===== config.mk =====
export PLATFORM = asap7
export DESIGN_NAME = serial_adder_flat
export DESIGN_NICKNAME = d
export VERILOG_FILES = /design/src/rtl/serial_pkg.sv /design/src/rtl/serial_adder_if.sv /design/src/rtl/fa_using_ha.sv /design/src/rtl/serial_adder.sv /design/src/flat_wrapper.sv
export SDC_FILE = /design/constraint.sdc
export NUM_CORES = 1
export LEC_CHECK = 0
export ABC_AREA = 1
export ABC_CLOCK_PERIOD_IN_PS = 370
export BUFFER_PORTS_ARGS = -buffer_cell BUFx2_ASAP7_75t_R
export CAP_MARGIN = 30
export CORE_MARGIN = 1
export CORE_UTILIZATION = 44
export CORNER = BC
export CTS_CLUSTER_SIZE = 14
export DETAILED_ROUTE_END_ITERATION = 12
export GPL_ROUTABILITY_DRIVEN = 0
export PLACE_DENSITY = 0.61
export SLEW_MARGIN = 20
export SYNTH_ARGS = -nofsm -noshare
export SYNTH_HDL_FRONTEND = slang
export SYNTH_SLANG_ARGS = --single-unit

===== constraint.sdc =====
# times in ps, capacitances in fF
create_clock -name clk -period 370 [get_ports clk]
set_input_delay 18.5 -clock clk [delete_from_list [all_inputs] [get_ports clk]]
set_output_delay 18.5 -clock clk [all_outputs]
set_load 5 [all_outputs]

===== src/rtl/serial_pkg.sv =====
`default_nettype none
// +----------------------------------------------------------------------+
// | serial_pkg : shared types and helpers for the bit-serial adder       |
// | Rev 1.0                                                              |
// +----------------------------------------------------------------------+
package serial_pkg;

  typedef enum logic [1:0] {
    IDLE = 2'd0,
    RUN  = 2'd1,
    DONE = 2'd2
  } state_t;

  // One spare bit so the counter can represent WIDTH itself without wrapping.
  function automatic int cnt_width(input int width);
    return $clog2(width) + 1;
  endfunction

endpackage
`default_nettype wire


===== src/rtl/serial_adder_if.sv =====
`default_nettype none
// +----------------------------------------------------------------------+
// | serial_adder_if : operand/result handshake bundle for serial_adder   |
// | Rev 1.0                                                              |
// +----------------------------------------------------------------------+
interface serial_adder_if #(
  parameter int WIDTH = 8
);

  logic             in_valid;
  logic             in_ready;
  logic [WIDTH-1:0] a;
  logic [WIDTH-1:0] b;
  logic             cin;
  logic             out_valid;
  logic             out_ready;
  logic [WIDTH-1:0] sum;
  logic             cout;
  logic             busy;

  modport master (
    output in_valid,
    output a,
    output b,
    output cin,
    output out_ready,
    input  in_ready,
    input  out_valid,
    input  sum,
    input  cout,
    input  busy
  );

  modport slave (
    input  in_valid,
    input  a,
    input  b,
    input  cin,
    input  out_ready,
    output in_ready,
    output out_valid,
    output sum,
    output cout,
    output busy
  );

endinterface
`default_nettype wire


===== src/rtl/fa_using_ha.sv =====
`default_nettype none
// +----------------------------------------------------------------------+
// | fa_using_ha : single-bit full adder built from two half-adder stages |
// | Rev 1.0                                                              |
// +----------------------------------------------------------------------+
module fa_using_ha (
  input  logic a,
  input  logic b,
  input  logic cin,
  output logic sum,
  output logic carry
);

  logic w_ha0_sum;
  logic w_ha0_carry;
  logic w_ha1_carry;

  assign w_ha0_sum   = a ^ b;
  assign w_ha0_carry = a & b;

  assign sum         = w_ha0_sum ^ cin;
  assign w_ha1_carry = w_ha0_sum & cin;

  assign carry       = w_ha0_carry | w_ha1_carry;

endmodule
`default_nettype wire


===== src/rtl/serial_adder.sv =====
`default_nettype none
// +----------------------------------------------------------------------+
// | serial_adder : LSB-first bit-serial adder, one bit per clock         |
// | Rev 1.0                                                              |
// +----------------------------------------------------------------------+
module serial_adder
  import serial_pkg::*;
#(
  parameter int WIDTH = 8
) (
  input  logic           clk,
  input  logic           rst,
  serial_adder_if.slave  bus
);

  localparam int                  c_cnt_w    = cnt_width(WIDTH);
  localparam logic [c_cnt_w-1:0]  c_cnt_one  = c_cnt_w'(1);
  localparam logic [c_cnt_w-1:0]  c_cnt_last = c_cnt_w'(WIDTH - 1);

  state_t             r_state;
  state_t             w_state_nxt;

  logic [WIDTH-1:0]   r_a_sh;
  logic [WIDTH-1:0]   r_b_sh;
  logic               r_carry;
  logic [c_cnt_w-1:0] r_cnt;
  logic [WIDTH-1:0]   r_sum;
  logic               r_cout;
  logic               r_out_valid;

  logic               w_in_ready;
  logic               w_accept;
  logic               w_release;
  logic               w_last;
  logic               w_fa_sum;
  logic               w_fa_carry;
  logic [WIDTH-1:0]   w_sum_next;

  assign w_in_ready = (r_state == IDLE) && !rst;
  assign w_accept   = bus.in_valid && w_in_ready;
  assign w_release  = r_out_valid && bus.out_ready;
  assign w_last     = (r_cnt == c_cnt_last);

  fa_using_ha u_fa (
    .a     (r_a_sh[0]),
    .b     (r_b_sh[0]),
    .cin   (r_carry),
    .sum   (w_fa_sum),
    .carry (w_fa_carry)
  );

  // The partial-sum shifter only needs WIDTH-1 stored bits: the newest bit
  // comes straight from the full adder when the result is captured.
  if (WIDTH == 1) begin : g_w1
    assign w_sum_next = w_fa_sum;
  end else begin : g_wn
    logic [WIDTH-2:0] r_sum_sh;

    always_ff @(posedge clk) begin
      if (rst) begin
        r_sum_sh <= '0;
      end else if (w_accept) begin
        r_sum_sh <= '0;
      end else if (r_state == RUN) begin
        r_sum_sh <= w_sum_next[WIDTH-1:1];
      end
    end

    assign w_sum_next = {w_fa_sum, r_sum_sh};
  end

  always_ff @(posedge clk) begin
    if (rst) begin
      r_state <= IDLE;
    end else begin
      r_state <= w_state_nxt;
    end
  end

  always_comb begin
    w_state_nxt = r_state;
    case (r_state)
      IDLE:    if (w_accept)  w_state_nxt = RUN;
      RUN:     if (w_last)    w_state_nxt = DONE;
      DONE:    if (w_release) w_state_nxt = IDLE;
      default: w_state_nxt = IDLE;
    endcase
  end

  always_ff @(posedge clk) begin
    if (rst) begin
      r_a_sh      <= '0;
      r_b_sh      <= '0;
      r_carry     <= 1'b0;
      r_cnt       <= '0;
      r_sum       <= '0;
      r_cout      <= 1'b0;
      r_out_valid <= 1'b0;
    end else begin
      case (r_state)
        IDLE: begin
          if (w_accept) begin
            r_a_sh  <= bus.a;
            r_b_sh  <= bus.b;
            r_carry <= bus.cin;
            r_cnt   <= '0;
          end
        end
        RUN: begin
          r_a_sh  <= r_a_sh >> 1;
          r_b_sh  <= r_b_sh >> 1;
          r_carry <= w_fa_carry;
          r_cnt   <= r_cnt + c_cnt_one;
          // Result registers update only here, so they hold between operations.
          if (w_last) begin
            r_sum       <= w_sum_next;
            r_cout      <= w_fa_carry;
            r_out_valid <= 1'b1;
          end
        end
        DONE: begin
          if (w_release) begin
            r_out_valid <= 1'b0;
          end
        end
        default: begin
          r_out_valid <= 1'b0;
        end
      endcase
    end
  end

  assign bus.in_ready  = w_in_ready;
  assign bus.out_valid = r_out_valid;
  assign bus.sum       = r_sum;
  assign bus.cout      = r_cout;
  assign bus.busy      = (r_state != IDLE);

endmodule
`default_nettype wire


===== src/flat_wrapper.sv =====
// flat-port wrapper written by rule: the top's interface ports become plain ports
module serial_adder_flat import serial_pkg::*;
#(
  parameter int WIDTH = 8
)
  (clk, rst, bus_in_valid, bus_a, bus_b, bus_cin, bus_out_ready, bus_in_ready, bus_out_valid, bus_sum, bus_cout, bus_busy);
  serial_adder_if #(.WIDTH(WIDTH)) bus_i ();
  input  logic clk;
  input  logic rst;
  input wire logic [$bits(bus_i.in_valid)-1:0] bus_in_valid;
  input wire logic [$bits(bus_i.a)-1:0] bus_a;
  input wire logic [$bits(bus_i.b)-1:0] bus_b;
  input wire logic [$bits(bus_i.cin)-1:0] bus_cin;
  input wire logic [$bits(bus_i.out_ready)-1:0] bus_out_ready;
  output wire logic [$bits(bus_i.in_ready)-1:0] bus_in_ready;
  output wire logic [$bits(bus_i.out_valid)-1:0] bus_out_valid;
  output wire logic [$bits(bus_i.sum)-1:0] bus_sum;
  output wire logic [$bits(bus_i.cout)-1:0] bus_cout;
  output wire logic [$bits(bus_i.busy)-1:0] bus_busy;
  assign bus_i.in_valid = bus_in_valid;
  assign bus_i.a = bus_a;
  assign bus_i.b = bus_b;
  assign bus_i.cin = bus_cin;
  assign bus_i.out_ready = bus_out_ready;
  assign bus_in_ready = bus_i.in_ready;
  assign bus_out_valid = bus_i.out_valid;
  assign bus_sum = bus_i.sum;
  assign bus_cout = bus_i.cout;
  assign bus_busy = bus_i.busy;
  serial_adder #(.WIDTH(WIDTH)) u_core (.clk(clk), .rst(rst), .bus(bus_i));
endmodule

==> results of run 1 <==
## worst max-delay path by stage
stage,slack [ps],depth (start not counted),end
after global routing,100,5,u_core.bus.cout
after detailed placement,106,5,u_core.bus.sum[6]
final,113,5,u_core.bus.sum[6]
after global placement,111,5,u_core.bus.sum[5]
after floorplan,194,6,u_core.r_b_sh[0]
after CTS,110,5,u_core.bus.sum[3]
## logic make-up (layout without fill, tap and decap cells)
family	Yosys count	after routing
AND/OR/NAND/NOR	108	108
AO/OA/AOI/OAI	69	69
buffers and inverters	60	91
flip-flops	40	40
adder cells (fa/ha/maj)	1	1
## layout by cell type, fill, tap and decap left out
master    count
BUFx3         3
INVx1        43
NAND2x1      81
BUFx6f        1
FAx1          1
NAND3x1       1
BUFx12        1
AOI21x1      32
AND2x2        9
DFFHQNx1     40
BUFx2        40
OA21x2        1
OR2x2         1
NOR2x1       13
AO21x1        5
NAND2x2       2
OAI21x1      31
INVx3         2
INVx2         1
NOR2x2        1
## power by group
group          leakage (nW)  total (mW)  switching [mW]  internal (mW)
Sequential             6.57       0.173         0.00269          0.170
Clock                 0.538      0.0971          0.0555         0.0416
Combinational          14.9      0.0656          0.0440         0.0216
## Yosys cell counts, types with 2 or more instances
cell type   n  share of area [%]
AND2x2      9                2.4
AO21x1      5                1.3
AOI21x1    32                 11
BUFx2       7                1.6
BUFx3       7                1.9
DFFHQNx1   40                 36
INVx1      43                5.7
NAND2x1    81                 22
NAND2x2     2               0.89
NOR2x1     13                3.5
OAI21x1    31                 11
## cell type report
type	count	area share, %
Multi-Input combinational cell	178	48.2
Timing Repair Buffer	38	7.82
Clock buffer	7	1.82
Inverter	45	5.45
Tap cell	62	4.90
Sequential cell	40	31.6
Clock inverter	1	0.198
## flip-flops by register name (all words and copies together) (netlist names), 2 cells and up
name / cells
u_core.g_wn.r_sum_sh: 7
u_core.r_state: 2
u_core.r_cnt: 4
u_core.bus.sum: 8
u_core.r_b_sh: 8
u_core.r_a_sh: 8
## critical path: stages (launching register included)
cell and delay [ps]:
DFFHQNx1 59, INVx1 23, NOR2x2 47, NAND2x1 88
OAI21x1 16, NOR2x1 10
## routing by layer
layer	GRT usage, %	up-vias
M4	1.92	26
M5	1.85	0
M6	0	0
M2	13.9	1114
M3	11.4	66
M1	-	901
M7	0	-
==> reports/metrics.cfg, run 1 <==
[run_status]
outcome = completed

[logic_synthesis]
avgSynthCellArea_um2 = 0.118
async_reset_ff_share_pct = 0
synth_compound_area_share_pct = 24.1
yosys.area_share.simple_pct = 29.6
synth_fa_ha_area_share_pct = 0.624
synth_comb_area_leader = simple AND/OR/NAND/NOR gates
synthesis.area_um2 = 32.7
synth_cell_types = 19
ys_seq_elements = 40
synth_nets = 300
synth_seq_area_share_pct = 35.6
yosysWarnings = 1
netlist_instances = 278
synthXorXnorAreaFrac_pct = 0
synth-main-ff-cell = DFFHQNx1

[pwr]
total_power_uw = 335
p_leak_nw = 22.0
power.density_mw_per_mm2 = 9090
ir_drop_mv = 2.08

[sta]
rsz0062_at_grt = false
fmax_mhz = 3890
fin_ws_ps = 113
slew_headroom_pct = 53.8
hold_viol = 0
min_period_ps = 257
finalHoldWorstSlack_ps = 4.40
fin_crit_sh_pct = 69.5
setup_viol = 0
final_max_slew_viol_count = 0
timing.setup.tns_ps = 0
fin_worst_skew_ps = 3.46
worstMarginPinSlew_ps = 148

[routing]
drt_iter0_drc = 46
dr_wl_m3_um = 239
wl_m2_um = 225
wirelength_um = 512
wl_m4_um = 29
highest_layer = M5
avgViaCountPerCell = 5.68
vias = 2107
first_pass_iters = 2
wl_per_cell_um = 1.38
ant_nets = 0
route.detailed.drc = 0

[floorplanning]
io_pins = 33
die_area_um2 = 113
start_util_pct = 45.5
fp.dieW_um = 10.6
core_um2 = 71.9
die-height_um = 10.6
rows = 31

[cells_and_area]
final_nets = 330
syn_to_final_growth_pct = 12.7
multi_input_area_um2 = 17.8
fillCellCount = 430
regArea_um2 = 11.7
instances_no_fill = 371
fin_util_pct = 51.3
layout-drive-gt1-share_pct = 20.1
antenna_cells = 0
fin_area_um2 = 36.9

[clocking]
h-tree-depth = 2
cts_resized = 0
cts_tree = done
holdBufCountCts = 2
clock_latency_ps = 39
cts.sinks = 40
clk_pin_slew_ps = 28
cts_buffers = 5
cts_root_buf = BUFx2
cts.path.max_buffers = 2
cts_setup_buffers = 0

[global_route]
grt_overflow = 0
grtUsageTotal_pct = 5.98
grt_pass1_wl_um = 872
first_global_vias = 2030
grt_max_degree = 27

[worst_hold_path]
worstHoldStart = bus_b[7]
hold_end = u_core.r_b_sh[7]
whs_path_depth = 4
hp-class = input port to flop

[worst_setup_path]
critPathLaunch = u_core.r_state[1]
r2r_slack_ps = 113
path_class = flop to flop
ff2ff_path_depth = 5
critPathArrivalTime_ps = 290
r2r_start = u_core.r_state[1]
timing.rr.end = u_core.bus.sum[6]
cp-start-kind = flop
crit_required_ps = 403
worst_setup_path_end_kind = flop
path_max_fanout = 26

[place]
io_buffers = 32
dp_hpwl_um = 346
placed_area_um2 = 36.0
placed_cells = 361
dpl_worst_slack_ps = 106

[job]
drv_cap = 0

No activity file was read; power rests on OpenSTA's default activity.
==> run 2: changes to the inputs <==
--- a/config.mk
+++ b/config.mk
@@ -6,7 +6,7 @@
 export NUM_CORES = 1
 export LEC_CHECK = 0
 export ABC_AREA = 1
-export ABC_CLOCK_PERIOD_IN_PS = 370
+export ABC_CLOCK_PERIOD_IN_PS = 260
 export BUFFER_PORTS_ARGS = -buffer_cell BUFx2_ASAP7_75t_R
 export CAP_MARGIN = 30
 export CORE_MARGIN = 1
==> constraint.sdc (replaced) <==
# times in ps, capacitances in fF
create_clock -name clk -period 260 [get_ports clk]
set_input_delay 13 -clock clk [delete_from_list [all_inputs] [get_ports clk]]
set_output_delay 13 -clock clk [all_outputs]
set_load 5 [all_outputs]
==> reports/metrics.cfg, run 2 (synthesized netlist as in run 1, its figures left out) <==
[cells_and_area]
syn_to_final_growth_pct = 15.2
final_cell_mix = NAND2x1, INVx1, BUFx2, DFFHQNx1, AOI21x1
antenna_cells = 0  ; unchanged
final_nets = 334  ; +1.2%
final_common_cell = NAND2x1
fin_util_pct = 52.5  ; +1.1 points
fin_area_um2 = 37.7  ; +2.2%
layout-drive-gt1-share_pct = 21.1  ; +1.0 points

[worst_setup_path]
crit_required_ps = 288  ; -115 ps
worst_setup_path_end_kind = flop
path_class = flop to flop
cp-start-kind = flop
critPathArrivalTime_ps = 223  ; -67 ps
path_max_fanout = 25  ; -3.8%

[pwr]
ir_drop_mv = 4.24  ; +100%
power.density_mw_per_mm2 = 14100  ; +55%
p_leak_nw = 22.9  ; +4.4%

[clocking]
cts_tree = done
cts_buffers = 5  ; unchanged
h-tree-depth = 2  ; unchanged
cts.path.max_buffers = 2  ; unchanged
cts_root_buf = BUFx2
cts.sinks = 40  ; unchanged
clk_pin_slew_ps = 28  ; about the same
clock_latency_ps = 40  ; about the same

[place]
dpl_worst_slack_ps = 66.0  ; -40.1 ps
io_buffers = 32  ; unchanged
dp_hpwl_um = 350  ; +1.0%
placed_area_um2 = 36.3  ; +0.81%

[global_route]
m2_usage_pct = 13.6  ; -0.32 points
first_global_vias = 2128  ; +4.8%
grtUsageTotal_pct = 6.06  ; +0.078 points
busiest_layer = M2
grt_overflow = 0  ; unchanged
grt_util_m3_pct = 11.8  ; +0.36 points
grt_util_m4_pct = 2.10  ; +0.18 points
grt_max_degree = 27  ; unchanged
grt_pass1_wl_um = 881  ; +1.0%

[sta]
fin_ws_ps = 64.7  ; -48.0 ps
timing.setup.tns_ps = 0  ; unchanged
fmax_mhz = 5120  ; +32%
min_period_ps = 195  ; -62.0 ps
fin_worst_skew_ps = 4.00  ; +0.539 ps
final_max_slew_viol_count = 0  ; unchanged
fin_crit_sh_pct = 75.1  ; +5.6 points
slew_headroom_pct = 54.7  ; +0.97 points
setup_viol = 0  ; unchanged
rsz0062_at_grt = false
finalHoldWorstSlack_ps = 1.36  ; -3.04 ps
worstMarginPinSlew_ps = 145  ; -3.09 ps
hold_viol = 0  ; unchanged

[routing]
wirelength_um = 503  ; -1.8%
wl_per_cell_um = 1.34  ; -2.8%
first_pass_iters = 2  ; unchanged
drt_iter0_drc = 28  ; -39%
avgViaCountPerCell = 5.49  ; -3.3%
ant_nets = 0  ; unchanged
route.detailed.drc = 0  ; unchanged
vias = 2059  ; -2.3%

[worst_hold_path]
hp-class = input port to flop

[floorplanning]
fp.dieW_um = 10.6  ; unchanged
die-height_um = 10.6  ; unchanged
io_pins = 33  ; unchanged
start_util_pct = 45.5  ; unchanged
die_area_um2 = 113  ; unchanged
rows = 31  ; unchanged
core_um2 = 71.9  ; unchanged

[run_status]
outcome = completed

[job]
drv_cap = 0  ; unchanged

run 2: changes by cell type in the layout (fill, tap and decap cells not counted):
cell,delta
BUFx10,+1
BUFx2,+1
BUFx24,+1
BUFx3,+1
run 2: where the power goes:
group / switching, mW / total (mW) / internal [mW]
combinational: 0.0628 / 0.0953 / 0.0325
sequential: 0.00378 / 0.246 / 0.242
clock: 0.0832 / 0.189 / 0.105
run 2: metrics by stage:
stage / power (mW) / cells
final: 0.530 / 375
after global routing: 0.545 / 375
after detailed placement: 0.350 / 363
after CTS: 0.534 / 375
after floorplan: 0.335 / 278
after global placement: 0.348 / 362
run 2: area by class of cell:
| type | count | area, um^2 |
|---|---|---|
| tap | 62 | 1.81 |
| multi-input combinational | 178 | 17.8 |
| sequential | 40 | 11.7 |
| timing repair buffer | 42 | 3.32 |
| clock inverter | 1 | 0.0729 |
| clock buffer | 7 | 1.04 |
| inverter | 45 | 2.01 |
| fill | 443 | 34.2 |
run 2: worst max-delay path, cell delays in order, from the launching register on:
cell	delay, ps
DFFHQNx1	61
INVx1	21
NOR2x2	11
BUFx3	40
NAND2x1	13
NAND2x1	11
NAND2x1	8
AOI21x1	12
run 2: final timing paths:
path | start | to | slack, ps | cells after the start
setup / recovery | u_core.r_state[1] | u_core.r_b_sh[1] | 65 | 7
hold / removal | bus_a[1] | u_core.r_a_sh[1] | 1 | 5
setup reg to reg | u_core.r_state[1] | u_core.r_b_sh[1] | 65 | 7
hold reg to reg | u_core.r_b_sh[1] | u_core.r_b_sh[1] | 46 | 3
run 2: routing by layer:
metal / routed length, um / up-vias
M1: - / 909
M2: 226 / 1075
M3: 232 / 50
M4: 26 / 25
M5: 18 / 0
M6: 0 / 0
M7: 0 / -
run 2: what timing repair did:
action,in CTS,in global routing
setup buffers,0,0
hold buffers,4,0
resized for setup,0,0
hold endpoints to repair,2,0
==> run 3: changes to the inputs <==
--- a/config.mk
+++ b/config.mk
@@ -5,8 +5,8 @@
 export SDC_FILE = /design/constraint.sdc
 export NUM_CORES = 1
 export LEC_CHECK = 0
-export ABC_AREA = 1
-export ABC_CLOCK_PERIOD_IN_PS = 260
+export ABC_AREA = 0
+export ABC_CLOCK_PERIOD_IN_PS = 160
 export BUFFER_PORTS_ARGS = -buffer_cell BUFx2_ASAP7_75t_R
 export CAP_MARGIN = 30
 export CORE_MARGIN = 1
@@ -15,7 +15,7 @@
 export CTS_CLUSTER_SIZE = 14
 export DETAILED_ROUTE_END_ITERATION = 12
 export GPL_ROUTABILITY_DRIVEN = 0
-export PLACE_DENSITY = 0.61
+export PLACE_DENSITY = 0.64
 export SLEW_MARGIN = 20
 export SYNTH_ARGS = -nofsm -noshare
 export SYNTH_HDL_FRONTEND = slang
==> constraint.sdc (replaced) <==
# times in ps, capacitances in fF
create_clock -name clk -period 160 [get_ports clk]
set_input_delay 8 -clock clk [delete_from_list [all_inputs] [get_ports clk]]
set_output_delay 8 -clock clk [all_outputs]
set_load 5 [all_outputs]
==> reports/metrics.cfg, run 3 <==
[clocking]
cts_tree = done
cts_root_buf = BUFx2
cts_buffers = 5  ; unchanged
clock_latency_ps = 39  ; about the same
cts.path.max_buffers = 2  ; unchanged
h-tree-depth = 2  ; unchanged
clk_pin_slew_ps = 28  ; about the same
cts.sinks = 40  ; unchanged

[logic_synthesis]
async_reset_ff_share_pct = 0  ; unchanged
synth_cell_types = 26  ; +7
synth_comb_area_leader = compound AO/OA/AOI/OAI gates
yosysMostFrequentCell = INVx1
netlist_instances = 237  ; -15%
avgSynthCellArea_um2 = 0.128  ; +8.6%
synth_compound_area_share_pct = 32.6  ; +8.5 points
synthesis.area_um2 = 30.3  ; -7.4%
synthXorXnorAreaFrac_pct = 0  ; unchanged
synth_fa_ha_area_share_pct = 0.673  ; +0.050 points
yosys.area_share.simple_pct = 16.2  ; -13 points
synth_top_area_share_pct = 38.5  ; +2.8 points
yosysWarnings = 1  ; unchanged
synth_area_leaders = DFFHQNx1, OA21x2, AOI211x1
synth_top_cell_by_area = DFFHQNx1
ys_seq_elements = 40  ; unchanged
synth_seq_area_share_pct = 38.5  ; +2.8 points
synth-main-ff-cell = DFFHQNx1
synth_nets = 259  ; -14%
synthTopCellsByCount = INVx1, DFFHQNx1, OA21x2

[routing]
wirelength_um = 537  ; +6.8%
wl_per_cell_um = 1.47  ; +9.4%
drt_iter0_drc = 33  ; +18%
wl_m2_um = 241  ; +6.6%
dr_wl_m3_um = 244  ; +5.2%
first_pass_iters = 2  ; unchanged
vias = 2188  ; +6.3%
ant_nets = 0  ; unchanged
highest_layer = M5
wl_m4_um = 35  ; +35%
route.detailed.drc = 0  ; unchanged
avgViaCountPerCell = 5.98  ; +8.9%

[floorplanning]
start_util_pct = 45.3  ; -0.25 points
core_um2 = 66.9  ; -6.9%
fp.dieW_um = 10.3  ; -3.1%
die-height_um = 10.3  ; -3.1%
rows = 30  ; -3.2%
io_pins = 33  ; unchanged
die_area_um2 = 106  ; -6.0%

[place]
placed_cells = 331  ; -8.8%
dpl_worst_slack_ps = 4.02  ; -62.0 ps
dp_hpwl_um = 368  ; +5.2%
io_buffers = 32  ; unchanged

[sta]
min_period_ps = 161  ; -34.5 ps
rsz0062_at_grt = true
setup_viol = 2  ; +2
slew_headroom_pct = 79.3  ; +25 points
hold_viol = 0  ; unchanged
fin_ws_ps = -0.718  ; -65.5 ps
final_max_slew_viol_count = 0  ; unchanged
worstMarginPinSlew_ps = 66.4  ; -78.5 ps
fin_crit_sh_pct = 100  ; +25 points
finalHoldWorstSlack_ps = 1.87  ; +0.512 ps
fin_worst_skew_ps = 3.01  ; -0.991 ps
fmax_mhz = 6220  ; +21%

[worst_setup_path]
path_max_fanout = 8  ; -68%
r2r_start = u_core.r_state[0]
timing.rr.end = u_core.r_cnt[3]
ff2ff_path_depth = 6  ; -1
worstPathCellList = BUFx3 -> BUFx3 -> OA21x2 -> BUFx3 -> OA31x2 -> OA21x2
critPathBufInv = 3  ; +1
critPathArrivalTime_ps = 192  ; -31 ps
worst_setup_path_end_kind = flop
slowest_delay_ps = 43  ; -18 ps
crit_family = compound AO/OA/AOI/OAI gates
path_class = flop to flop
cp-start-kind = flop
crit_required_ps = 192  ; -96 ps
r2r_slack_ps = -0.7  ; -65 ps
cp_num_cells = 6  ; -1
cp_slowest_cell = DFFHQNx1
crit_top_cell = BUFx3

[global_route]
grt_overflow = 0  ; unchanged
grt_pass1_wl_um = 916  ; +4.0%
first_global_vias = 2128  ; unchanged
grtUsageTotal_pct = 6.50  ; +0.44 points
grt_max_degree = 23  ; -15%

[pwr]
intPower_uw = 638  ; +68%
clockPowerShare_pct = 31.2  ; -4.4 points
p_leak_nw = 23.2  ; +1.0%
power.density_mw_per_mm2 = 22400  ; +60%
ir_drop_mv = 5.28  ; +25%
power_frac_comb_pct = 20.8  ; +2.8 points
switching_power_uw = 220  ; +47%
swShare_pct = 25.7  ; -2.6 points
power_frac_seq_pct = 48.0  ; +1.6 points

[run_status]
outcome = complete, but fails checks
violations = negative setup slack

[cells_and_area]
syn_to_final_growth_pct = 26.3
final_cell_mix = BUFx2, INVx1, DFFHQNx1, OA21x2, AOI211x1
final_nets = 327  ; -2.1%
antenna_cells = 0  ; unchanged
layout-drive-gt1-share_pct = 47.4  ; +26 points
instances_no_fill = 366  ; -2.4%
final_common_cell = BUFx2

[worst_hold_path]
hp-class = input port to flop
worstHoldStart = rst
hold_end = u_core.r_a_sh[5]
whs_path_depth = 3  ; -2

[job]
drv_cap = 0  ; unchanged

-- run 3: cell type report --
cell class / count / area, um^2
inverters: 45 / 1.98
repair buffers: 79 / 6.77
well taps: 60 / 1.75
clock buffers: 8 / 0.948
multi-input cells: 134 / 15.2
flip-flops and latches: 40 / 11.7
fillers: 371 / 28.6
-- run 3: worst register-to-register path, delay by kind of cell, from the launching register on --
family / cells / stage delay (ps)
compound gates: 3 / 62
buf+inv: 3 / 48
flops: 1 / 43
-- run 3: worst max path at each step --
stage | slack (ps) | end | from
after CTS | 0.09 | u_core.r_b_sh[6] | u_core.r_state[0]
final | -0.7 | u_core.r_cnt[3] | u_core.r_state[0]
after floorplan | -9 | u_core.bus.sum[6] | u_core.r_cnt[1]
after global routing | -5 | u_core.r_cnt[3] | u_core.r_state[0]
after detailed placement | 4 | u_core.bus.sum[4] | u_core.r_cnt[1]
after global placement | 5 | u_core.bus.sum[1] | u_core.r_cnt[1]
-- run 3: cells by family (layout without fill, tap and decap cells) --
kind of cell               Yosys count  count (layout)
AOI/OAI and AO/OA                   78              78
buffers and inverters               63             132
and+or+nand+nor                     55              55
DFF                                 40              40
adders and majority gates            1               1
-- run 3: timing repair --
item	4_1_cts	5_1_grt
setup buffers	4	6
endpoints found under the setup margin	2	26
hold buffers	17	0
pin swaps	1	5
endpoints found under the hold margin	16	0
resized for setup	4	6
-- run 3: per-layer routing --
layer | track usage (%) | vias to the layer above
M1 | - | 938
M2 | 15.6 | 1148
M3 | 12.0 | 82
M4 | 2.13 | 20
M5 | 1.99 | 0
M6 | 0 | 0
M7 | 0 | -
-- run 3: through the flow --
stage	total power, mW	area, um^2	utilization (%)	setup TNS, ps
2_1_floorplan	0.551	30.4	-	-8.71
3_3_place_gp	0.583	34.8	52.0	0
3_5_place_dp	0.583	34.8	52.0	0
4_1_cts	0.854	37.5	56.0	0
5_1_grt	0.883	38.3	57.2	-54.5
6_report	0.859	38.3	57.2	-1.04
-- run 3: power by group through the flow --
stage | sequential [mW] | combinational [mW] | clock (mW)
after global placement | 0.427 | 0.156 | 0
after CTS | 0.412 | 0.171 | 0.270
after floorplan | 0.427 | 0.124 | 0
after detailed placement | 0.427 | 0.156 | 0
after global routing | 0.414 | 0.187 | 0.282
final | 0.412 | 0.179 | 0.268
